File: src/rtl/spi_pkg.sv
// spi_pkg: shared definitions for the synchronous SPI slave.
//   SPI_MODE0..SPI_MODE3 : {CPOL, CPHA} encodings for the mode input
//   spi_state_t          : frame FSM state (IDLE / ACTIVE)
//   sample_on_rise()     : true when the sample edge is the rising sclk edge
package spi_pkg;

   localparam logic [1:0] SPI_MODE0 = 2'b00;
   localparam logic [1:0] SPI_MODE1 = 2'b01;
   localparam logic [1:0] SPI_MODE2 = 2'b10;
   localparam logic [1:0] SPI_MODE3 = 2'b11;

   typedef enum logic {
      IDLE   = 1'b0,
      ACTIVE = 1'b1
   } spi_state_t;

   // Data is sampled on the rising sclk edge when CPOL == CPHA, otherwise
   // on the falling edge; the opposite edge shifts.
   function automatic logic sample_on_rise(input logic [1:0] mode);
      return mode[1] == mode[0];
   endfunction

endpackage

File: src/rtl/spi_slave_sync_if.sv
// spi_slave_sync_if: parallel word side of the SPI slave.
//   tx_data/tx_valid/tx_ready : words to be shifted out on miso
//   rx_data/rx_valid/rx_ready : words received from mosi
//   tx_underrun/rx_overrun    : one-clk error pulses
//
// Handshake: a word moves on a rising clk edge where valid and ready are
// both high. The producer holds valid and data stable until that edge;
// ready may change freely and does not depend on valid.
interface spi_slave_sync_if #(
   parameter int BITS = 8
) ();

   logic [BITS-1:0] tx_data;
   logic            tx_valid;
   logic            tx_ready;
   logic [BITS-1:0] rx_data;
   logic            rx_valid;
   logic            rx_ready;
   logic            tx_underrun;
   logic            rx_overrun;

   // Seen from the SPI slave block.
   modport slave (
      input  tx_data, tx_valid, rx_ready,
      output tx_ready, rx_data, rx_valid, tx_underrun, rx_overrun
   );

   // Seen from the user logic that feeds TX and drains RX.
   modport master (
      output tx_data, tx_valid, rx_ready,
      input  tx_ready, rx_data, rx_valid, tx_underrun, rx_overrun
   );

endinterface

File: src/rtl/spi_pin_sync.sv
// spi_pin_sync: flop chain bringing one asynchronous pin into the clk domain.
//   clk, rst_n : system clock, asynchronous active-low reset
//   din        : asynchronous input pin
//   dout       : synchronised copy, SYNC_STAGES clk later
module spi_pin_sync #(
   parameter int   SYNC_STAGES = 2,
   parameter logic RESET_VAL   = 1'b0
) (
   input  logic clk,
   input  logic rst_n,
   input  logic din,
   output logic dout
);

   logic [SYNC_STAGES-1:0] chain;

   always_ff @(posedge clk or negedge rst_n) begin
      if (!rst_n) begin
         chain <= {SYNC_STAGES{RESET_VAL}};
      end else begin
         chain <= {chain[SYNC_STAGES-2:0], din};
      end
   end

   assign dout = chain[SYNC_STAGES-1];

endmodule

File: src/rtl/spi_slave_sync.sv
// spi_slave_sync: SPI slave running entirely on the system clock.
// sclk, ss_n and mosi are oversampled; all four SPI modes are supported and
// the mode is captured at the start of each ss_n frame.
//   clk, rst_n      : system clock (>= 4x sclk), async active-low reset
//   sclk, ss_n, mosi: asynchronous SPI pins
//   mode            : {CPOL, CPHA}, sampled at frame start
//   miso, miso_oe   : registered serial output and pad enable
//   busy            : frame active
//   fsm_state       : current frame FSM state (observation only)
//   bus             : TX/RX word handshakes and error pulses
module spi_slave_sync
   import spi_pkg::*;
#(
   parameter int              BITS        = 8,
   parameter int              LSB_FIRST   = 0,
   parameter int              SYNC_STAGES = 2,
   parameter logic [BITS-1:0] TX_FILL     = '0
) (
   input  logic              clk,
   input  logic              rst_n,
   input  logic              sclk,
   input  logic              ss_n,
   input  logic              mosi,
   input  logic [1:0]        mode,
   output logic              miso,
   output logic              miso_oe,
   output logic              busy,
   output spi_state_t        fsm_state,
   spi_slave_sync_if.slave   bus
);

   localparam int             CW   = $clog2(BITS);
   localparam logic [CW-1:0]  LAST = CW'(BITS - 1);

   // ---------------------------------------------------------------
   // Pin synchronisers and edge detection
   // ---------------------------------------------------------------
   logic sclk_s, ss_s, mosi_s;
   logic sclk_d, ss_d;

   spi_pin_sync #(.SYNC_STAGES(SYNC_STAGES), .RESET_VAL(1'b0)) u_sync_sclk (
      .clk(clk), .rst_n(rst_n), .din(sclk), .dout(sclk_s)
   );

   // ss_n resets to the asserted level so a select already held low
   // across reset release does not look like a new frame.
   spi_pin_sync #(.SYNC_STAGES(SYNC_STAGES), .RESET_VAL(1'b0)) u_sync_ss (
      .clk(clk), .rst_n(rst_n), .din(ss_n), .dout(ss_s)
   );

   spi_pin_sync #(.SYNC_STAGES(SYNC_STAGES), .RESET_VAL(1'b0)) u_sync_mosi (
      .clk(clk), .rst_n(rst_n), .din(mosi), .dout(mosi_s)
   );

   always_ff @(posedge clk or negedge rst_n) begin
      if (!rst_n) begin
         sclk_d <= 1'b0;
         ss_d   <= 1'b0;
      end else begin
         sclk_d <= sclk_s;
         ss_d   <= ss_s;
      end
   end

   logic sclk_rise, sclk_fall, ss_fall;

   // Edges are decoded from the last sync stage, so mosi_s (same depth)
   // is exactly the value present at the pin edge.
   assign sclk_rise = sclk_s & ~sclk_d;
   assign sclk_fall = ~sclk_s & sclk_d;
   assign ss_fall   = ~ss_s & ss_d;

   // ---------------------------------------------------------------
   // Frame FSM
   // ---------------------------------------------------------------
   spi_state_t state_q, state_d;
   logic       frame_start, frame_end;

   always_ff @(posedge clk or negedge rst_n) begin
      if (!rst_n) begin
         state_q <= IDLE;
      end else begin
         state_q <= state_d;
      end
   end

   always_comb begin
      state_d     = state_q;
      frame_start = 1'b0;
      frame_end   = 1'b0;
      case (state_q)
         IDLE: begin
            if (ss_fall) begin
               state_d     = ACTIVE;
               frame_start = 1'b1;
            end
         end
         ACTIVE: begin
            if (ss_s) begin
               state_d   = IDLE;
               frame_end = 1'b1;
            end
         end
         default: state_d = IDLE;
      endcase
   end

   // ---------------------------------------------------------------
   // Edge qualification
   // ---------------------------------------------------------------
   logic [1:0]      mode_q;
   logic [CW-1:0]   bit_cnt;
   logic            in_frame, sample_ev, shift_ev, word_done, load_ev, shift_only;

   assign in_frame  = (state_q == ACTIVE) && !ss_s;
   assign sample_ev = in_frame && (sample_on_rise(mode_q) ? sclk_rise : sclk_fall);
   assign shift_ev  = in_frame && (sample_on_rise(mode_q) ? sclk_fall : sclk_rise);
   assign word_done = sample_ev && (bit_cnt == LAST);

   // A shift edge seen with bit_cnt == 0 is the first leading edge of a
   // word for CPHA=1, and the edge right after a word's last sample for
   // CPHA=0. CPHA=0 additionally preloads at the start of the frame.
   assign load_ev    = (frame_start && !mode[0]) || (shift_ev && (bit_cnt == '0));
   assign shift_only = shift_ev && (bit_cnt != '0);

   // ---------------------------------------------------------------
   // Shift paths
   // ---------------------------------------------------------------
   logic [BITS-1:0] rx_shift, tx_shift;
   logic [BITS-1:0] rx_word, tx_shifted;
   logic            miso_bit;
   logic [BITS-1:0] tx_buf;
   logic            tx_full;
   logic            tx_wr;

   always_comb begin
      rx_word    = '0;
      tx_shifted = '0;
      miso_bit   = 1'b0;
      if (LSB_FIRST != 0) begin
         rx_word    = {mosi_s, rx_shift[BITS-1:1]};
         tx_shifted = {1'b0, tx_shift[BITS-1:1]};
         miso_bit   = tx_shift[0];
      end else begin
         rx_word    = {rx_shift[BITS-2:0], mosi_s};
         tx_shifted = {tx_shift[BITS-2:0], 1'b0};
         miso_bit   = tx_shift[BITS-1];
      end
   end

   assign tx_wr        = bus.tx_valid && !tx_full;
   assign bus.tx_ready = !tx_full;

   always_ff @(posedge clk or negedge rst_n) begin
      if (!rst_n) begin
         mode_q   <= 2'b00;
         bit_cnt  <= '0;
         rx_shift <= '0;
         tx_shift <= '0;
         miso     <= 1'b0;
      end else begin
         if (frame_start) begin
            mode_q <= mode;
         end

         if (frame_start || frame_end) begin
            bit_cnt <= '0;
         end else if (sample_ev) begin
            bit_cnt <= word_done ? '0 : bit_cnt + 1'b1;
         end

         // A partial word left over from an aborted frame is dropped here.
         if (frame_start) begin
            rx_shift <= '0;
         end else if (sample_ev) begin
            rx_shift <= rx_word;
         end

         if (frame_end) begin
            tx_shift <= '0;
         end else if (load_ev) begin
            tx_shift <= tx_full ? tx_buf : TX_FILL;
         end else if (shift_only) begin
            tx_shift <= tx_shifted;
         end

         miso <= (state_q == ACTIVE) ? miso_bit : 1'b0;
      end
   end

   // ---------------------------------------------------------------
   // TX holding buffer
   // ---------------------------------------------------------------
   // A write can only happen while the buffer is empty, so a load in the
   // same cycle sees empty (underrun) and the new word lands after it.
   always_ff @(posedge clk or negedge rst_n) begin
      if (!rst_n) begin
         tx_buf          <= '0;
         tx_full         <= 1'b0;
         bus.tx_underrun <= 1'b0;
      end else begin
         bus.tx_underrun <= load_ev && !tx_full;
         if (tx_wr) begin
            tx_buf  <= bus.tx_data;
            tx_full <= 1'b1;
         end else if (load_ev) begin
            tx_full <= 1'b0;
         end
      end
   end

   // ---------------------------------------------------------------
   // RX output register
   // ---------------------------------------------------------------
   always_ff @(posedge clk or negedge rst_n) begin
      if (!rst_n) begin
         bus.rx_data    <= '0;
         bus.rx_valid   <= 1'b0;
         bus.rx_overrun <= 1'b0;
      end else begin
         bus.rx_overrun <= word_done && bus.rx_valid && !bus.rx_ready;
         if (word_done && (!bus.rx_valid || bus.rx_ready)) begin
            bus.rx_data  <= rx_word;
            bus.rx_valid <= 1'b1;
         end else if (bus.rx_valid && bus.rx_ready) begin
            bus.rx_valid <= 1'b0;
         end
      end
   end

   assign busy      = (state_q == ACTIVE);
   assign miso_oe   = (state_q == ACTIVE);
   assign fsm_state = state_q;

endmodule

File: src/flat_wrapper.sv
// flat-port wrapper written by rule: the top's interface ports become plain ports
module spi_slave_sync_flat import spi_pkg::*;
#(
   parameter int              BITS        = 8,
   parameter int              LSB_FIRST   = 0,
   parameter int              SYNC_STAGES = 2,
   parameter logic [BITS-1:0] TX_FILL     = '0
)
  (clk, rst_n, sclk, ss_n, mosi, mode, miso, miso_oe, busy, fsm_state, bus_tx_data, bus_tx_valid, bus_rx_ready, bus_tx_ready, bus_rx_data, bus_rx_valid, bus_tx_underrun, bus_rx_overrun);
  spi_slave_sync_if #(.BITS(BITS)) bus_i ();
  input  logic clk;
  input  logic rst_n;
  input  logic sclk;
  input  logic ss_n;
  input  logic mosi;
  input  logic [1:0] mode;
  output logic miso;
  output logic miso_oe;
  output logic busy;
  output spi_state_t fsm_state;
  input wire logic [$bits(bus_i.tx_data)-1:0] bus_tx_data;
  input wire logic [$bits(bus_i.tx_valid)-1:0] bus_tx_valid;
  input wire logic [$bits(bus_i.rx_ready)-1:0] bus_rx_ready;
  output wire logic [$bits(bus_i.tx_ready)-1:0] bus_tx_ready;
  output wire logic [$bits(bus_i.rx_data)-1:0] bus_rx_data;
  output wire logic [$bits(bus_i.rx_valid)-1:0] bus_rx_valid;
  output wire logic [$bits(bus_i.tx_underrun)-1:0] bus_tx_underrun;
  output wire logic [$bits(bus_i.rx_overrun)-1:0] bus_rx_overrun;
  assign bus_i.tx_data = bus_tx_data;
  assign bus_i.tx_valid = bus_tx_valid;
  assign bus_i.rx_ready = bus_rx_ready;
  assign bus_tx_ready = bus_i.tx_ready;
  assign bus_rx_data = bus_i.rx_data;
  assign bus_rx_valid = bus_i.rx_valid;
  assign bus_tx_underrun = bus_i.tx_underrun;
  assign bus_rx_overrun = bus_i.rx_overrun;
  spi_slave_sync #(.BITS(BITS), .LSB_FIRST(LSB_FIRST), .SYNC_STAGES(SYNC_STAGES), .TX_FILL(TX_FILL)) u_core (.clk(clk), .rst_n(rst_n), .sclk(sclk), .ss_n(ss_n), .mosi(mosi), .mode(mode), .miso(miso), .miso_oe(miso_oe), .busy(busy), .fsm_state(fsm_state), .bus(bus_i));
endmodule
File: config.mk
export PLATFORM = asap7
export DESIGN_NAME = spi_slave_sync_flat
export DESIGN_NICKNAME = d
export VERILOG_FILES = /design/src/rtl/spi_pkg.sv /design/src/rtl/spi_slave_sync_if.sv /design/src/rtl/spi_pin_sync.sv /design/src/rtl/spi_slave_sync.sv /design/src/flat_wrapper.sv
export SDC_FILE = /design/constraint.sdc
export NUM_CORES = 1
export LEC_CHECK = 0
export BUFFER_PORTS_ARGS = -buffer_cell BUFx2_ASAP7_75t_R
export CORE_MARGIN = 0.5
export CORE_UTILIZATION = 54
export CORNER = WC
export CTS_BUF_LIST = BUFx8_ASAP7_75t_R
export CTS_CLUSTER_DIAMETER = 25
export DETAILED_ROUTE_END_ITERATION = 8
export MAX_ROUTING_LAYER = M5
export PLACE_DENSITY = 0.79
export SLEW_MARGIN = 20
export SYNTH_ARGS = -nofsm -noshare
export SYNTH_HDL_FRONTEND = slang
export SYNTH_SLANG_ARGS = --single-unit
File: constraint.sdc
# times in ps, capacitances in fF
create_clock -name clk -period 395 [get_ports clk]
set_input_delay 0 -clock clk [delete_from_list [all_inputs] [get_ports clk]]
set_output_delay 0 -clock clk [all_outputs]
set_load 5 [all_outputs]
==> Flow_metrics.wiki, run 1 <==
{| class="wikitable"
! Metric !! Value
|-
| Routed wire length per instance || 1.44 um
|-
| Total power || 0.000317 W
|-
| DIE AREA || 85.9 um^2
|-
| Reg-to-reg setup timing slack || -2 ps
|-
| NetSw || 0.0000973 W
|-
| Flip-flop cell with the highest count after synthesis || DFFASRHQNx1_ASAP7_75t_R
|-
| Worst ir drop on vdd || around 0.0026 V
|-
| Number of remaining DRC errors || 0
|-
| Worst Path Required || 456 ps
|-
| Leading cell type in the layout, fill and taps excluded || BUFx2_ASAP7_75t_R
|-
| Die height || 9.27 um
|-
| Max-slew violation count || 0
|-
| TritonCTS sink count || 50
|-
| Power per standard cell area || about 6700 mW/mm^2
|-
| CTS tree || built
|-
| DR pass1 iterations || 3
|-
| Flip-flop and latch count after synthesis || 50
|-
| Fin worst setup slack || -2.50 ps
|-
| Setup slack at placement || -11.5 ps
|-
| Sort of element at the end of the critical path || register
|-
| Warnings, synthesis || 1
|-
| Part of the total power dissipated in sequential elements || 44.2%
|-
| Path class of the lowest-slack min-delay path || input pin to register
|-
| Final standard cell area without fillers || 47.5 um^2
|-
| Pleak || 472 nW
|-
| Post-Synthesis Cell Area || 36.9 um^2
|-
| Relative slew slack || about a third
|-
| Total of endpoints with negative setup slack in the final report || 13
|-
| Sum Neg Setup Slack || -17.5 ps
|-
| Unique masters post-synth || 32
|-
| Switching Fraction || 30.7%
|-
| Result of the run || complete, but fails checks
|-
| Filler cell count in the final layout || 315
|-
| Global-route wire length before repair || 1010 um
|-
| Number of buffer cells added on primary ports || 32
|-
| Data arrival time of the worst path || around 460 ps
|-
| Proportion of synthesized flip-flops having asynchronous set or reset || 100%
|-
| Nets || 377
|-
| Maximum number of pins on one net before global-route repair || 27
|-
| Number of global-route vias before repair || 2309
|-
| Max Root-Sink Buffers || 2
|-
| Layout Utilization || ~70%
|-
| Worst Reg-to-Reg Cells || 6
|-
| Worst-path fanout max || 10
|-
| Post-DRT Antenna Nets || 0
|-
| Mean instance size in the synthesized netlist || about 0.16 um^2
|-
| Number of violations reported at the end of detailed-routing iteration 0 || 47
|-
| Fraction of final layout cells with drive strength greater than 1 || 44.9%
|-
| Worst clock skew || ~4.5 ps
|-
| Total global-route track usage || a little under an eighth
|-
| Clock-pin slew on the worst setup and hold paths || between 20 and 30 ps
|-
| Fin crit period || 397 ps
|-
| Fraction of power consumed by the clock network || 25.0%
|-
| Clock latency at the later pin of the worst-skew pair || 70 ps
|-
| DIE WIDTH || 9.27 um
|-
| Final number of hold-violating endpoints || 0
|-
| Peak Freq || between 2000 and 3000 MHz
|-
| Cell count of the worst hold path || 4
|-
| Vias after detailed routing || 2531
|-
| Worst Tran Pin Value || 217 ps
|-
| Cts bufs inserted || 5
|-
| Relative area change from synthesis to final layout || 28.6%
|-
| Sequential area share after synthesis || around 51%
|-
| Row Count || 30
|-
| Unrepaired setup endpoints after global routing || true
|-
| Number of max-cap violations || 0
|-
| Type of origin of the critical path || register
|-
| Final critical-path share of the clock period || 101%
|-
| CTS H-Tree Depth || 2
|-
| Core Box Area || 66.5 um^2
|-
| Post-DP HPWL || 407 um
|-
| Violations in the final reports || setup timing
|-
| Weighted congestion reported at the end of routability-driven placement || approximately 0.55
|-
| Placement Cell Area || around 43 um^2
|-
| Internal Dissipation || around 0.00022 W
|-
| Top library cells by usage in the layout, fill and taps aside || 84 x BUFx2_ASAP7_75t_R, 50 x DFFASRHQNx1_ASAP7_75t_R, 50 x TIEHIx1_ASAP7_75t_R
|-
| Routed via count divided by cell count || 6.01
|-
| Worst Path Class, Setup || register to register
|-
| I/O pin count || 33
|-
| Power share of the combinational group || 30.8%
|-
| Grt total ovfl || 0
|-
| Starting density of the core || 55.5%
|-
| Number of cells produced by synthesis || 232
|-
| Total wire length || ~610 um
|-
| Number of antenna diodes || 0
|-
| Clk root buf || BUFx8_ASAP7_75t_R
|}
[cells in the mapped netlist, types with 2 or more instances]
cell type	n	area (um^2)
DFFASRHQNx1_ASAP7_75t_R	50	19.0
INVx1_ASAP7_75t_R	29	1.27
OA21x2_ASAP7_75t_R	18	1.84
AO21x1_ASAP7_75t_R	17	1.49
BUFx2_ASAP7_75t_R	17	1.24
OA211x2_ASAP7_75t_R	17	1.98
NAND2x1_ASAP7_75t_R	12	1.05
OR2x2_ASAP7_75t_R	10	0.875
NOR2x1_ASAP7_75t_R	9	0.787
AO211x2_ASAP7_75t_R	8	1.87
OAI22x1_ASAP7_75t_R	8	1.17
AND5x1_ASAP7_75t_R	4	0.467
OR3x1_ASAP7_75t_R	4	0.350
AOI21x1_ASAP7_75t_R	3	0.350
BUFx6f_ASAP7_75t_R	3	0.437
OAI21x1_ASAP7_75t_R	3	0.350
AND4x1_ASAP7_75t_R	2	0.204
BUFx4f_ASAP7_75t_R	2	0.233
INVx2_ASAP7_75t_R	2	0.117
OR5x1_ASAP7_75t_R	2	0.233
[cell families (layout without fill, tap and decap cells)]
| group | count (synthesis) | after routing | share of synthesized area, % |
|---|---|---|---|
| AND/OR/NAND/NOR | 48 | 48 | 12.5 |
| AO/OA/AOI/OAI | 76 | 76 | 25.2 |
| other | 1 | 50 | 0.119 |
| flip-flops | 50 | 50 | 51.4 |
| XOR/XNOR | 2 | 2 | 0.909 |
| buffers and inverters | 55 | 135 | 9.88 |
[critical path, cell delays in order, from the launching register on]
cell and delay, ps:
DFFASRHQNx1_ASAP7_75t_R 112, XOR2x2_ASAP7_75t_R 57, OR5x1_ASAP7_75t_R 66, BUFx6f_ASAP7_75t_R 39
BUFx6f_ASAP7_75t_R 31, AO21x1_ASAP7_75t_R 30, OA211x2_ASAP7_75t_R 53
[per-stage QoR]
step / hold slack [ps] / std cells
final: 8.69 / 421
after global routing: 8.02 / 421
after CTS: 7.14 / 415
after detailed placement: 6.90 / 367
after global placement: 6.69 / 367
after floorplan: -28.2 / 281
[path summary, 6_finish.rpt]
check / from / endpoint
hold / removal: sclk / u_core.u_sync_sclk.chain[0]
min in group asynchronous: rst_n / u_core.bit_cnt[0]
setup reg to reg: u_core.mode_q[0] / u_core.rx_shift[2]
setup / recovery: u_core.mode_q[0] / u_core.rx_shift[2]
max in group asynchronous: rst_n / u_core.bus.tx_underrun
hold reg to reg: u_core.u_sync_mosi.chain[0] / u_core.u_sync_mosi.chain[1]
[registers in the layout, summed over array words and instances (netlist names), 2 cells and up]
register                  count
u_core.mode_q                 2
u_core.bus.rx_data            8
u_core.tx_shift               8
u_core.bit_cnt                3
u_core.u_sync_mosi.chain      2
u_core.u_sync_ss.chain        2
u_core.rx_shift               7
u_core.tx_buf                 8
u_core.u_sync_sclk.chain      2
[cell type report]
class | instances | area [um^2] | share of cell area, %
clock buffers | 6 | 1.05 | 2.21
inverters | 31 | 1.39 | 2.92
multi-input cells | 126 | 14.4 | 30.3
repair buffers | 96 | 7.61 | 16.0
flip-flops and latches | 50 | 19.0 | 39.9
tie cells | 50 | 2.19 | 4.61
well taps | 60 | 1.75 | 3.69
clock inverters | 2 | 0.146 | 0.307
[timing repair]
action	in CTS	in global routing
setup endpoints to repair	15	26
hold buffers	35	0
setup buffers	5	6
pin swaps	10	1
gates resized for setup	2	1
endpoints found under the hold margin	39	0
[power by group through the flow]
stage	clock network [W]	logic, W	registers, W
finish	0.0000792	0.0000977	0.000140
global route	0.0000827	0.000102	0.000141
CTS	0.0000798	0.0000961	0.000140
detailed placement	0	0.0000892	0.000142
global placement	0	0.0000880	0.000142
floorplan	0	0.0000798	0.000141
[metal layers]
| metal | vias up | track usage (%) | wire length [um] |
|---|---|---|---|
| M1 | 985 | - | - |
| M5 | 0 | 2.12 | 11 |
| M6 | 0 | - | 0 |
| M2 | 1390 | 22.7 | 232 |
| M7 | - | - | 0 |
| M3 | 143 | 17.6 | 305 |
| M4 | 13 | 2.08 | 56 |
Power figures use the tool's default switching activity.
==> inputs of run 2 (changes only) <==
- CORE_UTILIZATION: 54 -> 55
- PLACE_DENSITY: 0.79 -> 0.77
- clock period: 395 -> 505 ps (I/O delays scaled with it)
==> run 2 against run 1 <==
  * The flow now finishes without violations
  * Clock skew is 0.94 ps lower
  * Non-clock buffer count fell by 19
  * Via count fell by 3.8%
==> Flow_metrics.wiki, run 2 (synthesis results as in run 1) <==
{| class="wikitable"
! Metric !! Value
|-
| Vias after detailed routing || roughly 2400
|-
| Worst-path fanout max || 11
|-
| Clock-pin slew on the worst setup and hold paths || 24 ps
|-
| DR pass1 iterations || 4
|-
| Worst Reg-to-Reg Cells || 5
|-
| Leading cell type in the layout, fill and taps excluded || BUFx2_ASAP7_75t_R
|-
| Worst Path Required || 565 ps
|-
| Relative area change from synthesis to final layout || 22.9%
|-
| Total power || 0.000237 W
|-
| Registers with the most flip-flops || u_core.bus.rx_data: 8 flops, u_core.tx_buf: 8 flops, u_core.tx_shift: 8 flops
|-
| Weighted congestion reported at the end of routability-driven placement || 0.549
|-
| Clock latency at the later pin of the worst-skew pair || 68 ps
|-
| Global-route wire length before repair || 1010 um
|-
| Row Count || 30
|-
| Routed via count divided by cell count || 6.07
|-
| Data arrival time of the worst path || 520 ps
|-
| Worst ir drop on vdd || 0.00212 V
|-
| Worst Tran Pin Value || 213 ps
|-
| Number of violations reported at the end of detailed-routing iteration 0 || just over 50
|-
| Type of origin of the critical path || register
|-
| Total wire length || around 590 um
|-
| DIE AREA || 84.5 um^2
|-
| Die height || 9.19 um
|-
| Final critical-path share of the clock period || 91.0%
|-
| Nets || 358
|-
| Core Box Area || 65.6 um^2
|-
| Sort of element at the end of the critical path || register
|-
| Post-DRT Antenna Nets || 0
|-
| Cts bufs inserted || 5
|-
| Max-slew violation count || 0
|-
| WL M4 || 43 um
|-
| Maximum number of pins on one net before global-route repair || 18
|-
| Number of remaining DRC errors || 0
|-
| Number of global-route vias before repair || 2223
|-
| TritonCTS sink count || 50
|-
| Fin crit period || 459 ps
|-
| DIE WIDTH || just over 9 um
|-
| DRT M2 WL || roughly 230 um
|-
| Top library cells by usage in the layout, fill and taps aside || 73 x BUFx2_ASAP7_75t_R, 50 x DFFASRHQNx1_ASAP7_75t_R, 50 x TIEHIx1_ASAP7_75t_R
|-
| Post-DP HPWL || 416 um
|-
| FF-to-FF End || u_core.rx_shift[6]
|-
| Number of max-cap violations || 0
|-
| Amount of wire on M3 after detailed routing || 301 um
|-
| Final number of hold-violating endpoints || 0
|-
| Number of antenna diodes || 0
|-
| Unrepaired setup endpoints after global routing || false
|-
| CTS H-Tree Depth || 2
|-
| Total of endpoints with negative setup slack in the final report || 0
|-
| Path class of the lowest-slack min-delay path || input pin to register
|-
| I/O pin count || 33
|-
| Setup crit end || u_core.rx_shift[6]
|-
| Start of the worst register-to-register path || u_core.mode_q[0]
|-
| Fraction of final layout cells with drive strength greater than 1 || between 40 and 50%
|-
| Clk root buf || BUFx8_ASAP7_75t_R
|-
| Reg-to-reg setup timing slack || 46 ps
|-
| Relative slew slack || 33.3%
|-
| Placement Cell Area || approximately 42 um^2
|-
| Worst clock skew || 3.55 ps
|-
| Pleak || 424 nW
|-
| Total global-route track usage || between 10% and 20%
|-
| Worst Path Class, Setup || register to register
|-
| Max Root-Sink Buffers || 2
|-
| CTS tree || built
|-
| Number of buffer cells added on primary ports || 32
|-
| Startpoint of the worst setup timing path || u_core.mode_q[0]
|-
| Filler cell count in the final layout || roughly 350
|-
| Peak Freq || 2180 MHz
|-
| Grt total ovfl || 0
|-
| Final standard cell area without fillers || 45.3 um^2
|-
| Routed wire length per instance || 1.47 um
|-
| Result of the run || finished clean
|-
| Postcts setup bufs || 0
|-
| Power per standard cell area || 5220 mW/mm^2
|-
| Sum Neg Setup Slack || 0 ps
|-
| Starting density of the core || 56.2%
|}
-- run 2: power breakdown --
part           leakage, nW  internal [W]  switching (W)
Combinational          293     0.0000390      0.0000342
Sequential             113     0.0000976      0.0000121
Clock                 17.2     0.0000270      0.0000265
Total                  424      0.000164      0.0000729
-- run 2: worst min-delay path by stage --
stage | end | depth (start not counted) | startpoint | slack [ps]
after global routing | u_core.u_sync_sclk.chain[0] | 4 | sclk | 8
after CTS | u_core.u_sync_ss.chain[0] | 4 | ss_n | 8
after global placement | u_core.u_sync_ss.chain[0] | 1 | ss_n | 7
after detailed placement | u_core.u_sync_mosi.chain[0] | 1 | mosi | 7
final | u_core.u_sync_mosi.chain[0] | 4 | mosi | 10
after floorplan | u_core.bit_cnt[0] | 0 | rst_n | -28
-- run 2: layout make-up --
cell class | count | area, um^2 | share of cell area (%)
clock buffers | 5 | 0.875 | 1.93
clock inverters | 2 | 0.0875 | 0.193
inverters | 31 | 1.39 | 3.05
multi-input cells | 126 | 14.3 | 31.4
flip-flops and latches | 50 | 19.0 | 41.8
well taps | 60 | 1.75 | 3.86
tie cells | 50 | 2.19 | 4.82
repair buffers | 77 | 5.85 | 12.9
-- run 2: worst max-delay path, stage by stage, from the launching register on --
cell                     delay (ps)
DFFASRHQNx1_ASAP7_75t_R         115
XOR2x2_ASAP7_75t_R               60
OR5x1_ASAP7_75t_R               120
BUFx3_ASAP7_75t_R                66
AO21x1_ASAP7_75t_R               37
OA211x2_ASAP7_75t_R              52
-- run 2: repair_timing --
action                     in CTS  in global routing
hold endpoints to repair       41                  0
hold buffers                   36                  0
setup endpoints to repair       0                  0
gates resized for setup         0                  0
-- run 2: per-stage QoR --
step           std cells  worst slack [ps]  util (%)  hold slack (ps)
2_1_floorplan        281              76.4         -            -28.2
3_3_place_gp         356              58.6      63.1             6.78
3_5_place_dp         358              51.5      63.6             6.90
4_1_cts              401              48.2      69.1             7.78
5_1_grt              401              35.9      69.1             8.05
6_report             401              45.7      69.1             9.52
-- run 2: layer usage --
layer,up-vias,track usage [%],part of all wire [%]
M4,17,2.64,7.3
M3,113,17.5,51
M1,948,-,-
M6,0,-,0
M7,-,-,0
M5,0,3.05,3.2
M2,1357,22.0,38
==> inputs of run 3 (changes only) <==
- CORE_UTILIZATION: 55 -> 44
- PLACE_DENSITY: 0.77 -> default
==> run 3 against run 2 <==
  * Count of clock-buffer cells in the layout unchanged
  * Die area up 22%
  * Worst hold slack worse by 2.6 ps
  * Clock power up 5.0%
  * Non-clock buffer count up 2
  * Global-route usage down 2.3 points
  * Final cell count up 2.2%
  * Critical path depth unchanged
  * Clock skew up 1.7 ps
  * Largest cell class unchanged
  * Largest power group unchanged
==> Flow_metrics.wiki, run 3 (synthesis results as in run 1) <==
{| class="wikitable"
! Metric !! Value
|-
| Result of the run || finished clean
|-
| Postcts setup bufs || 0
|-
| Power share of the combinational group || 30.5%
|-
| Sort of element at the end of the critical path || register
|-
| Clk root buf || BUFx8_ASAP7_75t_R
|-
| Number of antenna diodes || 0
|-
| Peak Freq || between 2000 and 2500 MHz
|-
| PostCTS Resize Cnt || 0
|-
| Part of the total power dissipated in sequential elements || a little under half
|-
| CTS H-Tree Depth || 2
|-
| Startpoint of the worst setup timing path || u_core.mode_q[0]
|-
| Worst Reg-to-Reg Cells || 5
|-
| Internal Dissipation || approximately 0.00016 W
|-
| Power per standard cell area || 5220 mW/mm^2
|-
| Top library cells by usage in the layout, fill and taps aside || 76 x BUFx2_ASAP7_75t_R, 50 x DFFASRHQNx1_ASAP7_75t_R, 50 x TIEHIx1_ASAP7_75t_R
|-
| Relative slew slack || 33.0%
|-
| CTS tree || built
|-
| Post-DP HPWL || between 400 and 500 um
|-
| Setup crit end || u_core.rx_shift[6]
|-
| Worst-path fanout max || 15
|-
| Die height || roughly 10 um
|-
| Max Root-Sink Buffers || 2
|-
| Worst Hold Slack || 6.88 ps
|-
| Sum Neg Setup Slack || 0 ps
|-
| Worst Path Class, Setup || register to register
|-
| TritonCTS sink count || 50
|-
| Number of remaining DRC errors || 0
|-
| Final number of hold-violating endpoints || 0
|-
| Registers with the most flip-flops || u_core.bus.rx_data: 8 flops, u_core.tx_buf: 8 flops, u_core.tx_shift: 8 flops
|-
| FF-to-FF End || u_core.rx_shift[6]
|-
| Worst Path Required || roughly 570 ps
|-
| I/O pin count || 33
|-
| Fraction of power consumed by the clock network || 23.5%
|-
| Grt total ovfl || 0
|-
| Start of the worst register-to-register path || u_core.mode_q[0]
|-
| Cts bufs inserted || 5
|-
| Worst ir drop on vdd || 0.00179 V
|-
| Total wire length || ~580 um
|-
| Core Box Area || 80.8 um^2
|-
| Vias after detailed routing || 2417
|-
| DIE WIDTH || 10.2 um
|-
| Total of endpoints with negative setup slack in the final report || 0
|-
| DR pass1 iterations || 3
|-
| Starting density of the core || around 46%
|-
| Count of hold buffers inserted by post-cts repair || 33
|-
| Path class of the lowest-slack min-delay path || input pin to register
|-
| Final critical-path share of the clock period || roughly nine tenths
|-
| Number of global-route vias before repair || 2162
|-
| Clock latency at the later pin of the worst-skew pair || 70 ps
|-
| Worst Tran Pin Value || 214 ps
|-
| Weighted congestion reported at the end of routability-driven placement || about 0.54
|-
| Nets || 360
|-
| Data arrival time of the worst path || 522 ps
|-
| Type of origin of the critical path || register
|-
| Unrepaired setup endpoints after global routing || false
|-
| Relative area change from synthesis to final layout || 23.9%
|-
| Clock-pin slew on the worst setup and hold paths || roughly 27 ps
|-
| Fraction of final layout cells with drive strength greater than 1 || 41.3%
|-
| Max-slew violation count || 0
|-
| Post-DRT Antenna Nets || 0
|-
| NetSw || 0.0000741 W
|-
| Total global-route track usage || about a tenth
|-
| Pleak || around 430 nW
|-
| Leading cell type in the layout, fill and taps excluded || BUFx2_ASAP7_75t_R
|-
| Global-route wire length before repair || 965 um
|-
| Routed via count divided by cell count || 5.90
|-
| Reg-to-reg setup timing slack || 45 ps
|-
| DIE AREA || 103 um^2
|-
| Number of violations reported at the end of detailed-routing iteration 0 || 38
|-
| Row Count || 33
|-
| Maximum number of pins on one net before global-route repair || 36
|-
| Routed wire length per instance || 1.42 um
|-
| Switching Fraction || approximately 31%
|-
| Number of buffer cells added on primary ports || 32
|-
| Layout Utilization || 56.6%
|-
| Number of max-cap violations || 0
|-
| Worst clock skew || 5.26 ps
|-
| Fin crit period || about 460 ps
|}
run 3: cell count changes in the layout (fill, tap and decap cells not counted):
cell / before / now
BUFx3_ASAP7_75t_R: 2 / 1
INVx3_ASAP7_75t_R: 0 / 1
BUFx2_ASAP7_75t_R: 73 / 76
run 3: per-stage QoR:
step / setup slack, ps / total power (W) / area [um^2] / cells
2_1_floorplan: 76.4 / 0.000172 / 39.0 / 281
3_3_place_gp: 54.2 / 0.000179 / 41.6 / 363
3_5_place_dp: 48.1 / 0.000180 / 41.6 / 363
4_1_cts: 46.8 / 0.000239 / 45.1 / 404
5_1_grt: 33.6 / 0.000247 / 45.7 / 410
6_report: 44.7 / 0.000239 / 45.7 / 410
run 3: how the worst min path moves through the flow:
stage / start / to / slack, ps / cells past startpoint
floorplan: rst_n / u_core.bit_cnt[0] / -28 / 0
global placement: sclk / u_core.u_sync_sclk.chain[0] / 7 / 1
detailed placement: ss_n / u_core.u_sync_ss.chain[0] / 7 / 1
CTS: rst_n / u_core.tx_buf[1] / 1 / 2
global route: mosi / u_core.u_sync_mosi.chain[0] / 9 / 4
finish: mosi / u_core.u_sync_mosi.chain[0] / 7 / 4
run 3: metal layers:
layer  up-vias  wire, um  track usage [%]
M5           0        11             2.09
M1         953         -                -
M3          97       271             13.5
M4          13        36             1.62
M2        1354       262             19.4
M7           -         0                -
M6           0         0                -
run 3: cell type report:
cell class,instances,area [um^2]
clock inverters,3,0.160
multi-input cells,126,14.3
flip-flops and latches,50,19.0
inverters,31,1.39
fillers,437,35.1
tie cells,50,2.19
clock buffers,5,0.875
well taps,66,1.92
repair buffers,79,5.98
run 3: critical path: stages, from the launching register on:
cell and delay [ps]:
DFFASRHQNx1_ASAP7_75t_R 116, XOR2x2_ASAP7_75t_R 59, OR5x1_ASAP7_75t_R 104, BUFx2_ASAP7_75t_R 76
AO21x1_ASAP7_75t_R 43, OA211x2_ASAP7_75t_R 52
run 3: power groups by stage:
stage	Clock [W]	Combinational, W	Sequential (W)
after floorplan	0	0.0000624	0.000110
after global placement	0	0.0000679	0.000111
after detailed placement	0	0.0000685	0.000111
after CTS	0.0000570	0.0000718	0.000110
after global routing	0.0000594	0.0000770	0.000111
final	0.0000562	0.0000729	0.000110
